==> src/rtl/pixel_link_defs.sv <==
// Shared definitions for the pixel-update serial link.
// Used by the game-side transmitter (pixel_spi_tx) and the display-side
// receiver, so the frame layout and FSM encoding stay identical on both ends.
//   FRAME_BITS       : bits per serial frame
//   *_MSB / *_LSB    : field positions of X, Y and DATA inside a frame
//   tx_state_e       : transmitter FSM state encoding
//   pack_frame()     : builds a frame word from its three fields
package pixel_link_defs;

    localparam int FRAME_BITS = 24;

    localparam int X_MSB    = 23;
    localparam int X_LSB    = 16;
    localparam int Y_MSB    = 15;
    localparam int Y_LSB    = 8;
    localparam int DATA_MSB = 7;
    localparam int DATA_LSB = 0;

    typedef enum logic [2:0] {
        ST_IDLE  = 3'd0,
        ST_LEAD  = 3'd1,
        ST_SHIFT = 3'd2,
        ST_TRAIL = 3'd3,
        ST_GAP   = 3'd4
    } tx_state_e;

    function automatic logic [FRAME_BITS-1:0] pack_frame(
        input logic [7:0] x,
        input logic [7:0] y,
        input logic [7:0] data
    );
        logic [FRAME_BITS-1:0] f;
        f                   = '0;
        f[X_MSB:X_LSB]       = x;
        f[Y_MSB:Y_LSB]       = y;
        f[DATA_MSB:DATA_LSB] = data;
        return f;
    endfunction

endpackage

==> src/rtl/pixel_tx_fifo.sv <==
// Small synchronous FIFO holding pending pixel writes.
//   clk, rst_n : clock, asynchronous active-low reset
//   push       : write wr_data this edge (ignored when full)
//   pop        : advance the read pointer this edge (ignored when empty)
//   wr_data    : word to store
//   rd_data    : oldest stored word, read straight from the storage flops
//   full/empty : occupancy flags, derived from the registered count only
//   level      : number of stored words (0..DEPTH)
module pixel_tx_fifo #(
    parameter int DEPTH = 4,
    parameter int WIDTH = 24
) (
    input  logic                     clk,
    input  logic                     rst_n,
    input  logic                     push,
    input  logic                     pop,
    input  logic [WIDTH-1:0]         wr_data,
    output logic [WIDTH-1:0]         rd_data,
    output logic                     full,
    output logic                     empty,
    output logic [$clog2(DEPTH):0]   level
);

    localparam int PTR_W = $clog2(DEPTH);
    localparam logic [PTR_W:0] FULL_COUNT = (PTR_W+1)'(DEPTH);

    logic [PTR_W-1:0] wr_ptr_q, wr_ptr_d;
    logic [PTR_W-1:0] rd_ptr_q, rd_ptr_d;
    logic [PTR_W:0]   count_q, count_d;
    logic [WIDTH-1:0] mem_q [DEPTH];
    logic [WIDTH-1:0] mem_d [DEPTH];
    logic             do_push;
    logic             do_pop;

    assign full    = (count_q == FULL_COUNT);
    assign empty   = (count_q == '0);
    assign level   = count_q;
    assign rd_data = mem_q[rd_ptr_q];

    always_comb begin
        do_push  = push && !full;
        do_pop   = pop && !empty;
        mem_d    = mem_q;
        wr_ptr_d = wr_ptr_q;
        rd_ptr_d = rd_ptr_q;
        count_d  = count_q;

        if (do_push) begin
            mem_d[wr_ptr_q] = wr_data;
            wr_ptr_d        = wr_ptr_q + 1'b1;   // wraps modulo DEPTH
        end
        if (do_pop) begin
            rd_ptr_d = rd_ptr_q + 1'b1;
        end

        // Push and pop together leave the count unchanged.
        case ({do_push, do_pop})
            2'b10:   count_d = count_q + 1'b1;
            2'b01:   count_d = count_q - 1'b1;
            default: count_d = count_q;
        endcase
    end

    always_ff @(posedge clk or negedge rst_n) begin
        if (!rst_n) begin
            wr_ptr_q <= '0;
            rd_ptr_q <= '0;
            count_q  <= '0;
            for (int i = 0; i < DEPTH; i++) begin
                mem_q[i] <= '0;
            end
        end else begin
            wr_ptr_q <= wr_ptr_d;
            rd_ptr_q <= rd_ptr_d;
            count_q  <= count_d;
            mem_q    <= mem_d;
        end
    end

endmodule

==> src/rtl/pixel_spi_tx.sv <==
// Pixel-update SPI transmitter (mode 0, 24-bit frames {X,Y,DATA}, MSB first).
//   CLOCK_50, RESET_N : system clock, asynchronous active-low reset
//   IN_VALID/IN_READY : pixel write handshake. A write transfers on a rising
//                       edge where IN_VALID && IN_READY; IN_READY depends only
//                       on registered FIFO occupancy, never on IN_VALID.
//   IN_X, IN_Y, IN_DATA : pixel fields, captured on the transfer edge
//   SPI_SCLK, SPI_MOSI, SPI_CS_N : serial link (SCLK idles low)
//   BUSY       : FSM is not in IDLE
//   FIFO_LEVEL : queued writes, not counting the frame in the shifter
module pixel_spi_tx
    import pixel_link_defs::*;
#(
    parameter int CLK_DIV    = 4,
    parameter int GAP_CYCLES = 8,
    parameter int FIFO_DEPTH = 4
) (
    input  logic                          CLOCK_50,
    input  logic                          RESET_N,
    input  logic                          IN_VALID,
    output logic                          IN_READY,
    input  logic [7:0]                    IN_X,
    input  logic [7:0]                    IN_Y,
    input  logic [7:0]                    IN_DATA,
    output logic                          SPI_SCLK,
    output logic                          SPI_MOSI,
    output logic                          SPI_CS_N,
    output logic                          BUSY,
    output logic [$clog2(FIFO_DEPTH):0]   FIFO_LEVEL
);

    // One counter serves both the SCLK half-period divider and the gap timer.
    localparam int CNT_MAX = (CLK_DIV > GAP_CYCLES) ? CLK_DIV : GAP_CYCLES;
    localparam int CNT_W   = $clog2(CNT_MAX + 1);
    localparam logic [CNT_W-1:0] DIV_LAST = CNT_W'(CLK_DIV - 1);
    localparam logic [CNT_W-1:0] GAP_LAST = CNT_W'(GAP_CYCLES - 1);
    // 24 bits -> 48 SCLK edges; index of the final (falling) edge.
    localparam logic [5:0]       LAST_TOG = 6'd47;

    tx_state_e               state_q, state_d;
    logic [CNT_W-1:0]        cnt_q, cnt_d;
    logic [5:0]              tog_q, tog_d;
    logic [FRAME_BITS-1:0]   shift_q, shift_d;
    logic                    sclk_q, sclk_d;
    logic                    cs_n_q, cs_n_d;

    logic                    fifo_push;
    logic                    fifo_pop;
    logic                    fifo_full;
    logic                    fifo_empty;
    logic [FRAME_BITS-1:0]   fifo_rd_data;

    assign fifo_push = IN_VALID && !fifo_full;
    assign IN_READY  = !fifo_full;

    pixel_tx_fifo #(
        .DEPTH (FIFO_DEPTH),
        .WIDTH (FRAME_BITS)
    ) u_fifo (
        .clk     (CLOCK_50),
        .rst_n   (RESET_N),
        .push    (fifo_push),
        .pop     (fifo_pop),
        .wr_data (pack_frame(IN_X, IN_Y, IN_DATA)),
        .rd_data (fifo_rd_data),
        .full    (fifo_full),
        .empty   (fifo_empty),
        .level   (FIFO_LEVEL)
    );

    // MOSI is the shifter MSB: it moves only when the shifter moves, which
    // happens only on a falling SCLK edge, and clearing the shifter at the
    // end of a frame returns MOSI to 0.
    assign SPI_MOSI = shift_q[FRAME_BITS-1];
    assign SPI_SCLK = sclk_q;
    assign SPI_CS_N = cs_n_q;
    assign BUSY     = (state_q != ST_IDLE);

    always_comb begin
        state_d  = state_q;
        cnt_d    = cnt_q;
        tog_d    = tog_q;
        shift_d  = shift_q;
        sclk_d   = sclk_q;
        cs_n_d   = cs_n_q;
        fifo_pop = 1'b0;

        case (state_q)
            ST_IDLE: begin
                if (!fifo_empty) begin
                    fifo_pop = 1'b1;
                    shift_d  = fifo_rd_data;
                    cs_n_d   = 1'b0;
                    cnt_d    = '0;
                    state_d  = ST_LEAD;
                end
            end

            ST_LEAD: begin
                if (cnt_q == DIV_LAST) begin
                    cnt_d   = '0;
                    tog_d   = '0;
                    state_d = ST_SHIFT;
                end else begin
                    cnt_d = cnt_q + 1'b1;
                end
            end

            ST_SHIFT: begin
                if (cnt_q == DIV_LAST) begin
                    cnt_d  = '0;
                    sclk_d = !sclk_q;
                    tog_d  = tog_q + 6'd1;
                    if (sclk_q) begin
                        // Falling edge: the last one ends the frame and keeps
                        // bit 0 on MOSI through TRAIL.
                        if (tog_q == LAST_TOG) begin
                            state_d = ST_TRAIL;
                        end else begin
                            shift_d = {shift_q[FRAME_BITS-2:0], 1'b0};
                        end
                    end
                end else begin
                    cnt_d = cnt_q + 1'b1;
                end
            end

            ST_TRAIL: begin
                if (cnt_q == DIV_LAST) begin
                    cnt_d   = '0;
                    cs_n_d  = 1'b1;
                    shift_d = '0;
                    state_d = ST_GAP;
                end else begin
                    cnt_d = cnt_q + 1'b1;
                end
            end

            ST_GAP: begin
                if (cnt_q == GAP_LAST) begin
                    cnt_d   = '0;
                    state_d = ST_IDLE;
                end else begin
                    cnt_d = cnt_q + 1'b1;
                end
            end

            default: begin
                state_d = ST_IDLE;
            end
        endcase
    end

    always_ff @(posedge CLOCK_50 or negedge RESET_N) begin
        if (!RESET_N) begin
            state_q <= ST_IDLE;
            cnt_q   <= '0;
            tog_q   <= '0;
            shift_q <= '0;
            sclk_q  <= 1'b0;
            cs_n_q  <= 1'b1;
        end else begin
            state_q <= state_d;
            cnt_q   <= cnt_d;
            tog_q   <= tog_d;
            shift_q <= shift_d;
            sclk_q  <= sclk_d;
            cs_n_q  <= cs_n_d;
        end
    end

endmodule
==> config.mk <==
export PLATFORM = asap7
export DESIGN_NAME = pixel_spi_tx
export DESIGN_NICKNAME = d
export VERILOG_FILES = /design/src/rtl/pixel_link_defs.sv /design/src/rtl/pixel_tx_fifo.sv /design/src/rtl/pixel_spi_tx.sv
export SDC_FILE = /design/constraint.sdc
export NUM_CORES = 1
export LEC_CHECK = 0
export ABC_AREA = 1
export BUFFER_PORTS_ARGS = -buffer_cell BUFx2_ASAP7_75t_R
export CORE_MARGIN = 1
export CORE_UTILIZATION = 60
export CORNER = BC
export CTS_BUF_LIST = BUFx8_ASAP7_75t_R
export CTS_CLUSTER_DIAMETER = 30
export DETAILED_ROUTE_END_ITERATION = 12
export PLACE_DENSITY = 0.8
export SKIP_LAST_GASP = 1
export SLEW_MARGIN = 20
export SYNTH_ARGS = -nofsm -noshare
export SYNTH_HDL_FRONTEND = slang
export SYNTH_SLANG_ARGS = --single-unit
==> constraint.sdc <==
# times in ps, capacitances in fF
create_clock -name CLOCK_50 -period 310 [get_ports CLOCK_50]
set_input_delay 0 -clock CLOCK_50 [delete_from_list [all_inputs] [get_ports CLOCK_50]]
set_output_delay 0 -clock CLOCK_50 [all_outputs]
set_load 2 [all_outputs]
==> After elaboration in Yosys (flattened, before gate mapping) <==
Index checks and enable logic that the tools add are counted.
{ "word_totals": {"memories": 0, "reg_bits": 142, "ram_bits": 0, "elab_cells": 97, "output_inout_bits": 8, "mem_bits_ro": 0, "latchBits": 0} }
{ "op_classes": {"eq_ne": 18, "n_lt_le_gt_ge": 3, "n_reduce_logical": 22, "mux": 33, "shift": 0, "mul": 0, "addsub": 6, "div_mod_pow": 0, "bitwise": 2} }
{ "ops": {"columns": ["op", "count"], "rows": [
  ["two-way mux 24 bit", 8],
  ["bitwise mux 96 bit", 1],
  ["one-hot mux 24 bit (3 select lines)", 1],
  ["binary-select mux 24 bit (select 2 bit)", 1],
  ["demux 24 bit (select 2 bit)", 1],
  ["two-way mux 3 bit", 7],
  ["inequality test 2 bit, second input constant", 8],
  ["one-hot mux 3 bit (5 select lines)", 1],
  ["two-way mux 4 bit", 3],
  ["two-way mux 6 bit", 2],
  ["one-hot mux 4 bit (3 select lines)", 1],
  ["one-hot mux 6 bit (2 select lines)", 1],
  ["nonzero test 3 bit", 3],
  ["AND reduction 7 bit", 1],
  ["adder 6 x 1 -> 6 bit, second input constant", 1],
  ["== test 3 x 2 -> 1 bit, second input constant", 2],
  ["== test 3 bit, second input constant", 2],
  ["== test 6 bit, second input constant", 1],
  [">= comparator 3 bit, second input constant", 2],
  ["zero test 3 bit", 2],
  ["NOT 2 -> 3 bit", 2],
  ["one-hot mux 3 bit (2 select lines)", 1],
  ["AND reduction 3 bit", 2],
  ["AND reduction 6 bit", 1],
  ["17 further kinds", 29]
]} }

==> Logic depth before layout (Yosys ltp) <==
{ "depth": {"depth_word": 6, "ltp_mapped": 10} }

==> Modules after synthesis <==
A second synthesis with hierarchy kept.
{ "unflattened": {"hier_cells": 775, "area_unflattened_um2": 115.255} }
{ "by_module_without_submodules": {"columns": ["mod", "area_per_inst_um2", "cells_each", "seq_area_each_um2", "instances"], "rows": [
  ["pixel_tx_fifo", 78.047, 523, 39.045, 1],
  ["pixel_spi_tx", 37.208, 252, 14.784, 1]
]} }

==> Worst setup path after synthesis <==
OpenSTA, ideal clock, no wires.
{ "synth_timing": {"kind": "register -> register", "startpoint": "register state_q[1]", "endpoint": "register shift_q[10]", "arrival_ps": 206.6, "synth_period_minus_slack_ps": 221.8, "stages_incl_launch_ff": 10, "setup_ps": 15.2, "setup_slack_ps": 88.2, "required_ps": 294.8, "path_cell_list": "DFFASRHQNx1 -> INVx2 -> NAND2x2 -> NOR2x2 -> NAND2x2 -> NAND2x2 -> NOR2x2 -> NAND2x2 -> BUFx6f -> OAI21x1"} }
{ "synth_via": {"elab_chain_len": 3, "word_cells_on_any_way": 11} }
{ "synth_lines": {"columns": ["item", "line_no", "source"], "rows": [
  ["start: declaration", "pixel_spi_tx.sv:39", "tx_state_e state_q, state_d;"],
  ["start signal: assignment", "pixel_spi_tx.sv:162", "state_q <= state_d;"],
  ["== test 3 x 2 -> 1 bit or zero test 3 bit (tied branches)", "pixel_spi_tx.sv:87", "case (state_q)"],
  ["inequality test 2 bit (no source line) or nonzero test 3 bit (tied branches)", null, null],
  ["AND reduction 6 bit (no source line)", null, null],
  ["end signal: assignment", "pixel_spi_tx.sv:165", "shift_q <= shift_d;"],
  ["end: declaration", "pixel_spi_tx.sv:42", "logic [FRAME_BITS-1:0] shift_q, shift_d;"]
]} }
Several ways; a longest one is shown, not always the timed one.
A chain may end at the register's enable or synchronous reset.

==> Final worst setup path <==
{ "layout_timing": {"startpoint": "register state_q[1]", "endpoint": "register shift_q[15]"} }
The elaborated chain is that of the path after synthesis.

==> results.ini <==
[grt]
grt_overflow = 0
track_usage_pct = 10.8
grt_pass1_wl_um = 3480
grt_max_degree = 73
grt_pass1_vias = 7384

[synth]
syn-cell-area_um2 = 112
syn_avg_cell_area_um2 = 0.147
synth_async_sr_flop_share_pct = 100
ys_ff_latch = 142
synthCells = 767
yosys_warnings = 1
yosysUniqueCellTypes = 28
ys_seq_area_share_pct = 47.9
synth_ff_type = DFFASRHQNx1

[clock_tree]
clk_path_buf_depth = 2
cts.clk_slew.worst_paths_ps = 12
clock-root-buffer = BUFx8
cts_buffers = 17
htree_levels = 4
cts_tree = done
cts_resized = 0
clk_latency_ps = 48
clock_sinks = 142

[drt]
m2_length_um = 706
m3_length_um = 1150
drt_pass1_iterations = 4
via_per_inst = 6.67
vias = 7619
wl_m4_um = 187
drt_iter0_markers = 130
remaining_drc_errors = 0
final_antenna_net_count = 0
wl_per_cell_um = 1.83
wirelength_um = 2090

[timing]
finalWorstSetupSlack_ps = 33.2
fmax_ghz = 3.61
hold_viol = 0
drv_slew = 0
grt_setup_unrepaired = false
max-slew-margin-rel_pct = 40.9
skew_ps = 3.17
min_period_ps = 277
min_period_over_period_pct = 89.3
tns_ps = 0
worst_pin_slew_ps = 189
setup_violations = 0

[finish]
nets = 1056
fillers = 973
drive_gt1_share_pct = 27.7
layout_common_cells = 142 x DFFASRHQNx1, 142 x TIEHIx1, 136 x BUFx2
areaGrowthSynthToFinish_pct = 19.1
diodes = 0
fin_cells = 1142

[status]
status = finished, final reports clean

[die]
die_area_um2 = 246
ios = 35
start_util_pct = 61.2
die_y_um = 15.7
core_area_um2 = 184
fp.dieW_um = 15.7
rows = 50

[critical_path]
worst-endpoint-arrival_ps = 309
crit_fanout = 24
worstSetupPathType = reg2reg
end_kind = register
worstPathRequired_ps = 342
start_kind = register

[placed_design]
hpwl_um = 1310
place.gp.congestion = 0.591
port_buffers = 34
dp_cells = 1007
dp_slack_ps = 41.1

[job]
maxCapViolCount = 0

[power_and_ir_drop]
vdd_drop_max_v = 0.00643
total_power_uw = 2730
leakage_uw = 0.0682
pwr_density_cell_nw_per_um2 = 20400

[worst_hold_path]
hold_class = in2async

timing repair:
| item | CTS | global route |
|---|---|---|
| endpoints found under the hold margin | 153 | 0 |
| setup buffers | 0 | 0 |
| hold buffers | 103 | 0 |
| setup endpoints to repair | 0 | 0 |
layer usage:
metal | vias up | part of all wire [%] | track usage (%)
M3 | 402 | 55 | 23.9
M4 | 47 | 9.0 | 2.16
M2 | 4269 | 34 | 23.9
M5 | 0 | 2.1 | 2.50
M6 | 0 | 0 | 0
M1 | 2901 | - | -
M7 | - | 0 | 0
per-stage QoR:
step / hold WS [ps] / area [µm²] / utilization, %
finish: 3.39 / 134 / 72.8
global route: 2.85 / 134 / 72.8
CTS: 2.41 / 134 / 72.8
detailed placement: 18.9 / 122 / 66.3
global placement: 18.8 / 122 / 66.3
floorplan: -25.8 / 119 / -
cell usage after synthesis, types with 10 or more instances:
cell | number | area share [%]
AO21x1 | 81 | 6.3
AOI21x1 | 10 | 1.0
AOI22x1 | 23 | 3.0
BUFx2 | 39 | 2.5
DFFASRHQNx1 | 142 | 48
INVx1 | 76 | 3.0
NAND2x1 | 73 | 5.7
NOR2x1 | 88 | 6.9
OA21x2 | 75 | 6.8
OAI21x1 | 101 | 10
XOR2x2 | 10 | 1.4
registers in the layout (all words and copies together) (netlist names):
name and cells:
SPI_CS_N 1, shift_q 24, cnt_q 4, u_fifo.mem_q 96, u_fifo.rd_ptr_q 2, tog_q 6, u_fifo.wr_ptr_q 2, u_fifo.level 3
SPI_SCLK 1, state_q 3
report_power, final:
group	switching, µW	internal [µW]	total, µW	leakage [µW]
logic	407	514	920	0.0475
clock network	264	333	597	0.00384
registers	213	1000	1210	0.0170
total	884	1850	2730	0.0682
final cells by class:
type	count	area, µm²	share of cell area [%]
inverter	81	3.63	2.71
tie	142	6.21	4.64
multi-input combinational	495	51.1	38.2
tap	100	2.92	2.18
sequential	142	53.8	40.2
clock inverter	10	0.729	0.545
clock buffer	22	3.85	2.88
timing repair buffer	150	11.5	8.63
path summary, 6_finish.rpt:
kind,cells after the start,slack (ps),endpoint,start
max in group asynchronous,5,230,u_fifo.mem_q[6],RESET_N
worst max register to register,8,33,shift_q[15],state_q[1]
min in group CLOCK_50,5,5,u_fifo.mem_q[65],IN_X[1]
worst min-delay path,5,3,SPI_CS_N,RESET_N
worst min register to register,1,40,SPI_CS_N,SPI_CS_N
worst max-delay path,8,33,shift_q[15],state_q[1]
cell families after synthesis:
| group | Yosys count | synth area share, % |
|---|---|---|
| AO/OA/AOI/OAI | 295 | 28.2 |
| AND/OR/NAND/NOR | 190 | 15.8 |
| flip-flops | 142 | 47.9 |
| buffers and inverters | 129 | 6.59 |
| XOR/XNOR | 10 | 1.43 |
| other | 1 | 0.0389 |
critical path, cell delays in order, from the launching register on:
cell	delay, ps
DFFASRHQNx1	62
INVx2	16
NAND2x2	24
NOR2x2	40
NAND2x2	27
NAND2x2	17
NOR2x2	11
NAND2x2	33
OAI21x1	18
(Power assumes the default switching activity.)
